## src/rtl/iq_issue_ctl.sv

```systemverilog
// In-order issue controller for the instruction-queue extract side: grants the longest
// in-order head prefix that fits the FU ports. Optional `IQ_ISSUE_STATS_EN` adds stat counters.
module iq_issue_ctl #(
  parameter int EXT_COUNT    = 4,
  parameter int ALU_PORTS    = 2,
  parameter int MEM_PORTS    = 1,
  parameter int DIV_LATENCY  = 12,
  parameter int FLUSH_HOLD   = 2,
  parameter int EXTCOUNTLOG2 = $clog2(EXT_COUNT)
) (
  input  logic                      clock,
  input  logic                      reset,
  input  logic                      flush,
  input  logic [EXT_COUNT-1:0]      head_valid,
  input  logic [2*EXT_COUNT-1:0]    head_class,
  input  logic                      mem_ready,
  input  logic                      be_stall,
  output logic                      ext_enable,
  output logic [EXTCOUNTLOG2-1:0]   ext_consumed,
  output logic [EXT_COUNT-1:0]      issue_valid,
  output logic                      div_busy
`ifdef IQ_ISSUE_STATS_EN
  ,
  output logic [31:0]               stat_issued,
  output logic [31:0]               stat_stall_cycles
`endif
);

  localparam int HW = (FLUSH_HOLD > 1) ? $clog2(FLUSH_HOLD) : 1;
  localparam int DW = $clog2(DIV_LATENCY + 1);

  localparam logic [1:0] CL_ALU    = 2'b00;
  localparam logic [1:0] CL_MEM    = 2'b01;
  localparam logic [1:0] CL_MULDIV = 2'b10;
  localparam logic [1:0] CL_BRANCH = 2'b11;

  typedef enum logic {RUN = 1'b0, HOLD = 1'b1} state_t;

  state_t               state, state_nxt;
  logic [HW-1:0]        hold_cnt, hold_nxt;
  logic [DW-1:0]        div_cnt;
  logic                 unit_busy;
  logic                 issue_en;
  logic                 div_grant;
  logic                 scan_on;
  logic                 ok;
  logic                 is_branch;
  logic [EXT_COUNT-1:0] grant;
  int                   alu_n;
  int                   mem_n;
  int                   n_cnt;

  assign unit_busy = (div_cnt != '0);
  assign issue_en  = (state == RUN) && !flush && !be_stall && !reset;

  // In-order grant scan: the first entry that cannot issue ends the group.
  always_comb begin
    grant     = '0;
    alu_n     = 0;
    mem_n     = 0;
    n_cnt     = 0;
    div_grant = 1'b0;
    scan_on   = issue_en;
    ok        = 1'b0;
    is_branch = 1'b0;
    for (int i = 0; i < EXT_COUNT; i++) begin
      ok        = 1'b0;
      is_branch = 1'b0;
      if (scan_on && head_valid[i]) begin
        case (head_class[2*i +: 2])
          CL_ALU:    ok = (alu_n < ALU_PORTS);
          CL_MEM:    ok = mem_ready && (mem_n < MEM_PORTS);
          CL_MULDIV: ok = !unit_busy && !div_grant;
          CL_BRANCH: begin
            ok        = 1'b1;
            is_branch = 1'b1;
          end
          default:   ok = 1'b0;
        endcase
      end
      if (ok) begin
        grant[i] = 1'b1;
        n_cnt    = n_cnt + 1;
        case (head_class[2*i +: 2])
          CL_ALU:    alu_n = alu_n + 1;
          CL_MEM:    mem_n = mem_n + 1;
          CL_MULDIV: div_grant = 1'b1;
          default:   ;
        endcase
        if (is_branch) scan_on = 1'b0;
      end else begin
        scan_on = 1'b0;
      end
    end
  end

  assign issue_valid  = grant;
  assign ext_enable   = (n_cnt != 0);
  assign ext_consumed = (n_cnt != 0) ? EXTCOUNTLOG2'(n_cnt - 1) : '0;
  assign div_busy     = unit_busy && !reset;

  // Flush hold window: a flush in HOLD restarts the full window.
  always_comb begin
    state_nxt = state;
    hold_nxt  = hold_cnt;
    case (state)
      RUN: begin
        if (flush) begin
          state_nxt = HOLD;
          hold_nxt  = HW'(FLUSH_HOLD - 1);
        end
      end
      HOLD: begin
        if (flush) begin
          hold_nxt = HW'(FLUSH_HOLD - 1);
        end else if (hold_cnt == '0) begin
          state_nxt = RUN;
        end else begin
          hold_nxt = hold_cnt - HW'(1);
        end
      end
      default: state_nxt = RUN;
    endcase
  end

  always_ff @(posedge clock) begin
    if (reset) begin
      state    <= RUN;
      hold_cnt <= '0;
    end else begin
      state    <= state_nxt;
      hold_cnt <= hold_nxt;
    end
  end

  // Divider occupancy runs regardless of flush so an in-flight divide stays accounted for.
  always_ff @(posedge clock) begin
    if (reset) begin
      div_cnt <= '0;
    end else if (div_grant) begin
      div_cnt <= DW'(DIV_LATENCY);
    end else if (div_cnt != '0) begin
      div_cnt <= div_cnt - DW'(1);
    end
  end

`ifdef IQ_ISSUE_STATS_EN
  logic [31:0] issued_q;
  logic [31:0] stall_q;

  always_ff @(posedge clock) begin
    if (reset) begin
      issued_q <= '0;
      stall_q  <= '0;
    end else begin
      issued_q <= issued_q + 32'(n_cnt);
      if (head_valid[0] && (n_cnt == 0)) stall_q <= stall_q + 32'd1;
    end
  end

  assign stat_issued       = reset ? '0 : issued_q;
  assign stat_stall_cycles = reset ? '0 : stall_q;
`endif

endmodule

```

## config.mk

```make
export PLATFORM = asap7
export DESIGN_NAME = iq_issue_ctl
export DESIGN_NICKNAME = d
export VERILOG_FILES = /design/src/rtl/iq_issue_ctl.sv
export SDC_FILE = /design/constraint.sdc
export NUM_CORES = 1
export LEC_CHECK = 0
export ABC_AREA = 1
export BUFFER_PORTS_ARGS = -buffer_cell BUFx2_ASAP7_75t_R
export CAP_MARGIN = 20
export CORE_ASPECT_RATIO = 0.6
export CORE_MARGIN = 0.5
export CORE_UTILIZATION = 40
export CORNER = BC
export DETAILED_ROUTE_END_ITERATION = 8
export PLACE_DENSITY = 0.7
export SLEW_MARGIN = 0
export SYNTH_ARGS = -nofsm -noshare
export SYNTH_HDL_FRONTEND = slang
export SYNTH_SLANG_ARGS = --single-unit
```

## constraint.sdc

```tcl
# times in ps, capacitances in fF
create_clock -name clock -period 260 [get_ports clock]
set_input_delay 13 -clock clock [delete_from_list [all_inputs] [get_ports clock]]
set_output_delay 13 -clock clock [all_outputs]
set_load 1 [all_outputs]
```

## asap7_excerpts/config.mk

```make
# From asap7/config.mk (excerpt)
# The design's config.mk overrides what is set with ?=.
export DONT_USE_CELLS          = *x1p*_ASAP7* *xp*_ASAP7*
export DONT_USE_CELLS          += SDF* ICG*
export IO_PLACER_H             ?= M4
export IO_PLACER_V             ?= M5
export MIN_ROUTING_LAYER       ?= M2
export MIN_CLK_ROUTING_LAYER   ?= M4
export MAX_ROUTING_LAYER       ?= M7
```

## asap7_excerpts/tech.lef

```lef
# From asap7/lef/asap7_tech_1x_201209.lef (excerpt)
LAYER M2
  TYPE ROUTING ;
  DIRECTION HORIZONTAL ;
  WIDTH 0.018 ;
  PITCH 0.045 0.036 ;
END M2
LAYER M3
  TYPE ROUTING ;
  DIRECTION VERTICAL ;
  PITCH 0.036 ;
  WIDTH 0.018 ;
END M3
LAYER M4
  TYPE ROUTING ;
  DIRECTION HORIZONTAL ;
  PITCH 0.048 ;
  WIDTH 0.024 ;
END M4
LAYER M5
  TYPE ROUTING ;
  DIRECTION VERTICAL ;
  PITCH 0.048 ;
  WIDTH 0.024 ;
END M5
LAYER M6
  TYPE ROUTING ;
  DIRECTION HORIZONTAL ;
  PITCH 0.064 ;
  WIDTH 0.032 ;
END M6
LAYER M7
  TYPE ROUTING ;
  DIRECTION VERTICAL ;
  PITCH 0.064 ;
  WIDTH 0.032 ;
  TYPE ROUTING ;
  DIRECTION VERTICAL ;
END M7
# From asap7/lef/asap7sc7p5t_28_R_1x_220121a.lef (excerpt)
SITE asap7sc7p5t
  CLASS CORE ;
  SIZE 0.054 BY 0.270 ;
END asap7sc7p5t
```

## asap7_excerpts/setRC.tcl

```tcl
# From asap7/setRC.tcl (excerpt)
# kohm/um and fF/um, for estimates until the routed wires are extracted.
set_layer_rc -layer M2 -resistance 4.62311E-02 -capacitance 1.84542E-01
set_layer_rc -layer M3 -resistance 3.63251E-02 -capacitance 1.53955E-01
set_layer_rc -layer M4 -resistance 2.03083E-02 -capacitance 1.89434E-01
set_layer_rc -layer M5 -resistance 1.93005E-02 -capacitance 1.71593E-01
set_layer_rc -layer M6 -resistance 1.18619E-02 -capacitance 1.76146E-01
set_layer_rc -layer M7 -resistance 1.25311E-02 -capacitance 1.47030E-01
set_wire_rc -signal -resistance 3.23151E-02 -capacitance 1.73323E-01
set_wire_rc -clock -resistance 5.13971E-02 -capacitance 1.44549E-01
```

## asap7_excerpts/cells.lib

```liberty
/* Parts of the Liberty data used for synthesis and timing (excerpt, values as in the source).
   Cells: for some kinds of gate, the type with the most total area after synthesis (run 1). It also
   covers part of the worst setup path after layout (run 1). Some of that path's arcs have their
   delay table, with only the index points near the path's slews and loads. The other tables are
   samples, cut to their first index points. All files have the units and conditions of the first.
   Everything else is left out. */
/* asap7/lib/NLDM/asap7sc7p5t_AO_RVT_FF_nldm_211120.lib.gz */
library (asap7sc7p5t_AO_RVT_FF_nldm_211120) {
  delay_model : table_lookup;
  capacitive_load_unit (1,ff);
  leakage_power_unit : "1pW";
  time_unit : "1ps";
  voltage_unit : "1V";
  nom_temperature : 0;
  nom_voltage : 0.77;
  operating_conditions (PVT_0P77V_0C) {
    process : 1;
    temperature : 0;
    voltage : 0.77;
  }
  cell (AOI21x1_ASAP7_75t_R) {
    area : 0.11664;
    leakage_power () {
      value : 80.7926;
    }
    pin (Y) {
      direction : output;
      function : "(!A1 * !B) + (!A2 * !B)";
    }
    pin (A1) {
      direction : input;
      capacitance : 1.23979;
    }
    pin (A2) {
      direction : input;
      capacitance : 1.08977;
    }
    pin (B) {
      direction : input;
      capacitance : 1.24162;
    }
  }
}
/* asap7/lib/NLDM/asap7sc7p5t_INVBUF_RVT_FF_nldm_220122.lib.gz */
library (asap7sc7p5t_INVBUF_RVT_FF_nldm_211120) {
  lu_table_template (delay_template_7x7_x1) {
    variable_1 : input_net_transition;
    variable_2 : total_output_net_capacitance;
  }
  cell (INVx8_ASAP7_75t_R) {
    area : 0.1458;
    pin (Y) {
      direction : output;
      function : "!A";
      timing () {
        related_pin : "A";
        timing_sense : negative_unate;
        timing_type : combinational;
        cell_rise (delay_template_7x7_x1) {
          index_1 ("20, 40");
          index_2 ("5.76, 11.52");
          values ( \
            "8.6711, 11.6708", \
            "11.428, 15.3896" \
          );
        }
      }
    }
    pin (A) {
      direction : input;
      capacitance : 5.12139;
    }
  }
}
/* asap7/lib/NLDM/asap7sc7p5t_OA_RVT_FF_nldm_211120.lib.gz */
library (asap7sc7p5t_OA_RVT_FF_nldm_211120) {
  lu_table_template (delay_template_7x7_x1) {
    variable_1 : input_net_transition;
    variable_2 : total_output_net_capacitance;
  }
  cell (OAI21x1_ASAP7_75t_R) {
    area : 0.11664;
    pin (Y) {
      direction : output;
      function : "(!A1 * !A2) + (!B)";
      timing () {
        related_pin : "A2";
        timing_sense : negative_unate;
        timing_type : combinational;
        cell_rise (delay_template_7x7_x1) {
          index_1 ("10, 20");
          index_2 ("1.44, 2.88");
          values ( \
            "10.7015, 14.4116", \
            "12.7978, 16.8088" \
          );
        }
      }
    }
    pin (A1) {
      direction : input;
      capacitance : 1.23921;
    }
    pin (A2) {
      direction : input;
      capacitance : 1.07892;
    }
    pin (B) {
      direction : input;
      capacitance : 1.37889;
    }
  }
}
/* asap7/lib/NLDM/asap7sc7p5t_SIMPLE_RVT_FF_nldm_211120.lib.gz */
library (asap7sc7p5t_SIMPLE_RVT_FF_nldm_250407) {
  lu_table_template (delay_template_7x7) {
    variable_1 : input_net_transition;
    variable_2 : total_output_net_capacitance;
  }
  cell (NAND2x2_ASAP7_75t_R) {
    area : 0.1458;
    cell_leakage_power : 146.047;
    leakage_power () {
      value : 146.047;
    }
    pin (Y) {
      direction : output;
      function : "(!A) + (!B)";
      timing () {
        related_pin : "B";
        timing_sense : negative_unate;
        timing_type : combinational;
        cell_rise (delay_template_7x7) {
          index_1 ("5, 10, 20, 40");
          index_2 ("1.44, 2.88, 5.76");
          values ( \
            "6.34255, 8.44249, 12.4331", \
            "7.92297, 10.0419, 14.0515", \
            "10.1703, 12.9648, 17.418", \
            "13.4707, 17.103, 22.9483" \
          );
        }
      }
    }
    pin (A) {
      direction : input;
      capacitance : 2.09909;
    }
    pin (B) {
      direction : input;
      capacitance : 2.22176;
    }
  }
  cell (NOR2x2_ASAP7_75t_R) {
    area : 0.1458;
    cell_leakage_power : 91.7483;
    leakage_power () {
      value : 91.7483;
    }
    pin (Y) {
      direction : output;
      function : "(!A * !B)";
    }
    pin (A) {
      direction : input;
      capacitance : 2.10831;
    }
    pin (B) {
      direction : input;
      capacitance : 2.22658;
    }
  }
  cell (NOR3x1_ASAP7_75t_R) {
    area : 0.16038;
    pin (Y) {
      direction : output;
      function : "(!A * !B * !C)";
      timing () {
        related_pin : "A";
        timing_sense : negative_unate;
        timing_type : combinational;
        cell_fall (delay_template_7x7) {
          index_1 ("5, 10, 20");
          index_2 ("0.72, 1.44, 2.88");
          values ( \
            "6.64539, 8.54189, 12.102", \
            "8.08031, 9.97993, 13.5747", \
            "9.96783, 12.4951, 16.6124" \
          );
        }
      }
    }
    pin (A) {
      direction : input;
      capacitance : 1.43523;
    }
    pin (B) {
      direction : input;
      capacitance : 1.39649;
    }
    pin (C) {
      direction : input;
      capacitance : 1.3572;
    }
  }
}
/* asap7/lib/NLDM/asap7sc7p5t_SEQ_RVT_FF_nldm_220123.lib */
library (asap7sc7p5t_SEQ_RVT_FF_nldm_220123) {
  power_lut_template (passive_power_template_7x1) {
    variable_1 : input_transition_time;
  }
  cell (DFFHQNx1_ASAP7_75t_R) {
    area : 0.2916;
    leakage_power () {
      value : 150.698;
    }
    pin (QN) {
      direction : output;
      function : "IQN";
    }
    pin (CLK) {
      direction : input;
      capacitance : 0.52201;
      internal_power () {
        when : "(!D * !QN)";
        fall_power (passive_power_template_7x1) {
          index_1 ("5, 10");
          values ( \
            "0.729938, 0.724046" \
          );
        }
      }
    }
    pin (D) {
      direction : input;
      capacitance : 0.62135;
    }
    ff (IQN,IQNN) {
      clocked_on : "CLK";
      next_state : "!D";
    }
  }
}
```

# ---- Cells and area after synthesis (run 1), for the excerpt's cell types
# lib_cell n total_area_um2
set synth_cells_by_type {}
lappend synth_cells_by_type {DFFHQNx1 6 1.750}
lappend synth_cells_by_type {NOR2x2 9 1.312}
lappend synth_cells_by_type {AOI21x1 9 1.050}
lappend synth_cells_by_type {NAND2x2 7 1.021}
lappend synth_cells_by_type {OAI21x1 8 0.933}
lappend synth_cells_by_type {NOR3x1 3 0.481}
lappend synth_cells_by_type {INVx8 1 0.146}
lappend synth_cells_by_type {{other types (19)} 69 5.832}
lappend synth_cells_by_type {{all cells} 112 12.524}

# ---- Slew, load and delay along the final worst setup path (run 1)
# With extracted wires. A load is pins plus wire; the timer also models wire resistance, so a delay can differ from the table's value at that load.
dict set report layout_path_start {
  path_type {register -> output}
  launch_clk_at_ps 26.5
}
# lib_cell arc edge_in_out wire_delay_in_ps in_slew_ps fanout load_cap_fF cell_delay_ps t_out_ps
set layout_arcs {}
lappend layout_arcs {DFFHQNx1 {CLK -> QN} {rise -> fall} 0.0 9.6 2 1.94 39.2 65.7}
lappend layout_arcs {INVx2 {A -> Y} {fall -> rise} 0.1 20.3 1 2.33 10.1 75.9}
lappend layout_arcs {NOR2x2 {B -> Y} {rise -> fall} 0.2 12.3 3 7.31 15.0 91.1}
lappend layout_arcs {INVx8 {A -> Y} {fall -> rise} 0.5 24.0 4 6.54 9.4 100.9}
lappend layout_arcs {NOR2x2 {A -> Y} {rise -> fall} 1.0 12.2 2 3.58 11.6 113.5}
lappend layout_arcs {NAND2x2 {B -> Y} {fall -> rise} 0.3 15.6 1 2.41 10.8 124.5}
lappend layout_arcs {NOR2x2 {B -> Y} {rise -> fall} 0.3 14.4 2 3.77 11.2 136.0}
lappend layout_arcs {NAND3x2 {A -> Y} {fall -> rise} 0.3 16.4 2 2.25 11.9 148.3}
lappend layout_arcs {NOR3x1 {A -> Y} {rise -> fall} 0.2 19.2 1 1.37 12.0 160.5}
lappend layout_arcs {NOR2x1 {B -> Y} {fall -> rise} 0.2 16.4 1 2.33 13.5 174.1}
lappend layout_arcs {NAND2x2 {A -> Y} {rise -> fall} 0.3 19.0 3 4.33 10.8 185.3}
lappend layout_arcs {OAI21x1 {A2 -> Y} {fall -> rise} 0.6 14.8 2 1.57 12.0 197.9}
lappend layout_arcs {AND3x1 {A -> Y} {rise -> rise} 0.1 16.5 1 2.25 24.0 222.0}
lappend layout_arcs {NOR2x2 {B -> Y} {rise -> fall} 0.1 18.4 2 1.23 8.3 230.4}
lappend layout_arcs {OR2x2 {B -> Y} {fall -> fall} 0.0 9.3 1 0.71 16.2 246.7}
lappend layout_arcs {BUFx3 {A -> Y} {fall -> fall} 0.0 6.1 1 1.06 12.1 258.8}
dict set report layout_path_end {
  t_arrival_ps 258.8
  t_required_ps 247.0
  setup_slack_ps -11.8
}

==> impl_metrics.toml, run 1 <==
[sta]
rsz0062_at_grt = "yes"
timing.final.crit_share = 1.05
setup-violations-final = 1
maxSlewViolCount = 0
finalHoldViolCount = 0
timing.final.ws_setup_ps = -11.8
max_clock_freq_mhz = 3680
fin_crit_ps = 272
tightest_slew_ps = 30.6
finalClockSkew_ps = 1.24
timing.hold.ws_ps = 9.02
slew_headroom = 0.905

[place]
io_buffer_count = 24
hpwl_um = 205
routabilityCongestion = 0.495
place_area_um2 = 15.2

[min_path]
hold_start = "reset"
hold_path_class = "in2reg"

[floorplan]
die_h_um = 5.33
rows = 15
io_pins = 25
dieArea_um2 = 43.9
start_util = 0.431
fp.coreArea_um2 = 29.1
dieWidth_um = 8.22

[power]
cellLeakagePower_nw = 10.8
power_density_mw_per_mm2 = 10000
power_mw = 0.162
peakVddDrop_uv = 1770

[critical_path]
crit_path_max_fanout = 4
worst_ep_arrival_time_ps = 259
crit_path_end = "ext_consumed[0]"
crit_path_start = "state$_SDFF_PP0_"
r2r_cells = 17
crit_path_end_kind = "output port"
start_kind = "flop"
r2r_end = "div_cnt[2]$_SDFFE_PP0P_"
r2r_setup_slack_ps = 10
timing.rr.start = "state$_SDFF_PP0_"
crit_type = "reg2out"
cp.required_ps = 247

[cts]
clk_pin_slew_worst_paths_ps = 10
htreeDepth = 1
cts_sinks = 6
clockRootBuffer = "BUFx2"
clk_path_buf_depth = 2
worstSkewPairLatency_ps = 27
cts_tree = "done"
numCtsBuffers = 3

[drt]
firstDrtPassIters = 4
vias = 998
wl_per_cell_um = 1.30
wl_um = 231
remaining_drc_errors = 0
drt_iter0_markers = 8
post_drt_via_cell_ratio = 5.61
antenna_left = 0

[synth]
seq_area_frac_synth = 0.140
synth_area_um2 = 12.5
synth_seq_cells = 6
yosysWarnings = 1
synthFlopType = "DFFHQNx1"
synth_area_leaders = "DFFHQNx1, NOR2x2, NOR2x1"
syn_inst = 112
yosysTopAreaCell = "DFFHQNx1"
avgSynthCellArea_um2 = 0.112
netlist-cell-type-count = 26
synth.top_cell.area_share = 0.140
synth_nets = 129
synthArstFlopShare = 0

[layout]
area_growth_pct = 29.6
layout.nets = 167
n_antenna_cell = 0
mostFrequentLayoutCell = "BUFx2"
postLayoutCoreUtil = 0.558
drive_above_1_share = 0.493
layout_common_cells = "BUFx2, INVx1, BUFx3, NOR2x1"
design_area_um2 = 16.2

[grt]
grt_pass1_vias = 956
grt_usage = 0.0724
grt_pass1_wl_um = 397
grt_start_max_net_pins = 6
grt_overflow = 0

[run_status]
status = "finished, violations left"
failed_checks = "setup timing"

[run]
max_cap_violations = 0
## worst min path at each step
stage / to / cells past startpoint
floorplan: div_cnt[2]$_SDFFE_PP0P_ / 1
detailed placement: div_cnt[3]$_SDFFE_PP0P_ / 2
global route: div_cnt[3]$_SDFFE_PP0P_ / 3
finish: div_cnt[3]$_SDFFE_PP0P_ / 3
global placement: div_cnt[2]$_SDFFE_PP0P_ / 2
CTS: div_cnt[3]$_SDFFE_PP0P_ / 3
## routing by layer
metal	wire (µm)	vias up	global-route usage
M7	0	-	0
M6	0	0	0
M5	8	0	0.0136
M4	13	19	0.0209
M3	111	48	0.143
M2	98	511	0.173
M1	-	420	-
## synthesized netlist by cell type (all sizes together) (2+ instances only)
cell    number
AND2         5
AND3         4
AO21         2
AOI21        9
BUF          3
DFFHQN       6
INV         24
NAND2       14
NAND3        3
NOR2        22
NOR3         4
OA21         2
OAI21        8
## registers in the layout, summed over array words and instances, names as in the netlist
name and cells:
div_cnt 4, hold_cnt 1, state 1
## per-stage QoR
stage               setup slack (ps)  TNS (ps)  cells
floorplan                       21.3         0    112
finish                         -11.8     -11.8    178
detailed placement              7.84         0    166
CTS                            -15.2     -16.3    176
global placement                11.5         0    166
global route                   -23.5     -35.3    178
## cells by family after synthesis
family,synth area share
DFF,0.140
AOI/OAI and AO/OA,0.207
buffers and inverters,0.115
xor gates and xnor gates,0.0128
and+or+nand+nor,0.525
## power breakdown
group	internal, mW	leakage [nW]	total (mW)	switching [mW]
combinational	0.0383	9.68	0.0894	0.0511
sequential	0.0420	0.977	0.0450	0.00302
clock	0.0153	0.130	0.0280	0.0127
## final cells by class
class	count	area, µm²
fillers	171	12.9
multi-input cells	79	9.33
repair buffers	36	2.83
flip-flops and latches	6	1.75
inverters	24	1.22
well taps	30	0.875
clock buffers	3	0.219
## worst max-delay path, stage by stage, from the launching register on
cell and delay, ps:
DFFHQNx1 39, INVx2 10, NOR2x2 15, INVx8 9
NOR2x2 12, NAND2x2 11, NOR2x2 11, NAND3x2 12
NOR3x1 12, NOR2x1 14, NAND2x2 11, OAI21x1 12
AND3x1 24, NOR2x2 8, OR2x2 16, BUFx3 12
## what timing repair did
| action | CTS | global route |
|---|---|---|
| setup buffers | 6 | 3 |
| hold buffers | 1 | 0 |
| pin swaps | 8 | 9 |
| endpoints found under the hold margin | 2 | 0 |
| gates resized for setup | 1 | 2 |
| endpoints found under the setup margin | 2 | 5 |
Note: power is estimated with default switching activity, not from simulation.
==> run 2, diff against run 1 <==
- ABC_AREA: 1 -> unset
- PLACE_DENSITY: 0.7 -> 0.71
==> impl_metrics.toml, run 2 <==
[run_status]
status = "complete, no violations"

[synth]
synth_seq_cells = 6
synth_area_leaders = "DFFHQNx1, AND2x2, AO21x1"
yosysWarnings = 1
synthMostInstantiatedCell = "INVx1"
synthArstFlopShare = 0
yosysTopAreaCell = "DFFHQNx1"
synth.top_cell.area_share = 0.163
seq_area_frac_synth = 0.163
netlist-cell-type-count = 32
synth_nets = 114
synthFlopType = "DFFHQNx1"
synth_area_um2 = 10.7
avgSynthCellArea_um2 = 0.111
syn_inst = 97
netlist_top_cells_count = "INVx1, AND2x2, AO21x1"

[cts]
numCtsBuffers = 3
htreeDepth = 1
clk_pin_slew_worst_paths_ps = 10
worstSkewPairLatency_ps = 27
cts_tree = "done"
clockRootBuffer = "BUFx2"
cts_sinks = 6
clk_path_buf_depth = 2

[place]
io_buffer_count = 24
hpwl_um = 183
place_area_um2 = 13.0
routabilityCongestion = 0.512

[grt]
grt_pass1_wl_um = 376
grt_pass1_vias = 905
grt_overflow = 0
grt_start_max_net_pins = 8
grt_usage = 0.0811

[layout]
layout.nets = 148
seq_area_um2 = 1.75
drive_above_1_share = 0.535
multi_input_area_um2 = 7.81
area_growth_pct = 30.3
reg_top3 = "div_cnt x4, hold_cnt x1, state x1"
n_antenna_cell = 0
design_area_um2 = 14.0
layout_common_cells = "BUFx2, INVx1, BUFx3, AND2x2, AO21x1"
largest_reg_flops = 4
mostFrequentLayoutCell = "BUFx2"
top_register = "div_cnt"
fillCellCount = 133

[drt]
wl_um = 223
post_drt_via_cell_ratio = 6.29
firstDrtPassIters = 2
wl_per_cell_um = 1.42
remaining_drc_errors = 0
vias = 988
drt_iter0_markers = 7
antenna_left = 0

[power]
cellLeakagePower_nw = 9.44
power_density_mw_per_mm2 = 11800
peakVddDrop_uv = 2040

[sta]
timing.final.crit_share = 0.996
timing.hold.ws_ps = 2.84
setup-violations-final = 0
tightest_slew_ps = 31.7
maxSlewViolCount = 0
fin_crit_ps = 259
finalClockSkew_ps = 1.31
rsz0062_at_grt = "yes"
slew_headroom = 0.901
max_clock_freq_mhz = 3860
finalHoldViolCount = 0

[floorplan]
dieWidth_um = 7.69
die_h_um = 5.01
dieArea_um2 = 38.5
fp.coreArea_um2 = 25.1
io_pins = 25
start_util = 0.427
rows = 14

[critical_path]
crit_path_end_kind = "output port"
cp.required_ps = 247
start_kind = "flop"
crit_path_max_fanout = 4
worst_ep_arrival_time_ps = 246
crit_type = "reg2out"

[min_path]
hold_path_class = "in2reg"

[run]
max_cap_violations = 0
==> run 2: cell types whose count changed after synthesis, sizes merged, moves of 4 or more <==
cell / previous run / this run
NOR2: 22 / 6
NAND2: 14 / 5
INV: 24 / 16
AO21: 2 / 9
AOI21: 9 / 3
OAI21: 8 / 2
AND4: 1 / 5
AND5: 0 / 4
NOR3: 4 / 0
==> run 2: final cells by class <==
class,count,area share
multi-input combinational,70,0.559
clock buffer,3,0.0156
inverter,16,0.0532
tap,28,0.0584
sequential,6,0.125
timing repair buffer,34,0.189
==> run 2: layer usage <==
layer  GRT usage  wire [µm]
M2         0.192         96
M3         0.146         95
M4        0.0299         23
M5        0.0233          8
M6             0          0
M7             0          0
==> run 2: worst max-delay path, cell delays in order (launching register included) <==
cell and delay, ps:
DFFHQNx1 38, AND4x2 20, OR3x1 27, AND4x2 20, AO32x1 23, OR4x2 35
INVx4 7, AND5x2 23, AO21x2 13, BUFx3 12
==> run 2: kinds of logic (layout without fill, tap and decap cells) <==
kind of cell    count (synthesis)  count (layout)  synth area share
simple gates                   41              41             0.405
compound gates                 28              28             0.307
buf+inv                        21              53             0.110
flops                           6               6             0.163
xor+xnor                        1               1            0.0149
==> run 2: path summary, 6_finish.rpt <==
kind | start | to | slack, ps | depth (start not counted)
max | div_cnt[0]$_SDFFE_PP0P_ | ext_consumed[0] | 1 | 9
min | reset | div_cnt[3]$_SDFFE_PP0P_ | 3 | 2
max reg2reg | div_cnt[0]$_SDFFE_PP0P_ | div_cnt[2]$_SDFFE_PP0P_ | 37 | 8
min reg2reg | hold_cnt$_SDFFE_PP0P_ | hold_cnt$_SDFFE_PP0P_ | 51 | 2
==> run 2: per-stage QoR <==
stage / worst slack [ps] / power, mW / setup TNS, ps / util / cells
finish: 1.15 / 0.164 / 0 / 0.557 / 157
global route: -4.73 / 0.170 / -4.73 / 0.557 / 157
detailed placement: 17.3 / 0.130 / 0 / 0.519 / 146
CTS: 0.0739 / 0.164 / 0 / 0.553 / 156
floorplan: 28.9 / 0.110 / 0 / - / 97
global placement: 19.0 / 0.129 / 0 / 0.519 / 146
==> run 2: repair_timing <==
action / 4_1_cts / 5_1_grt
gates resized for setup: 1 / 1
pin swaps: 6 / 6
hold buffers: 0 / 0
setup endpoints to repair: 2 / 1
setup buffers: 7 / 1
==> run 2: power breakdown <==
group	leakage [nW]	total, mW	internal [mW]	switching (mW)
registers	0.975	0.0450	0.0425	0.00252
logic	8.34	0.0912	0.0471	0.0441
clock network	0.130	0.0282	0.0153	0.0129
total	9.44	0.164	0.105	0.0595
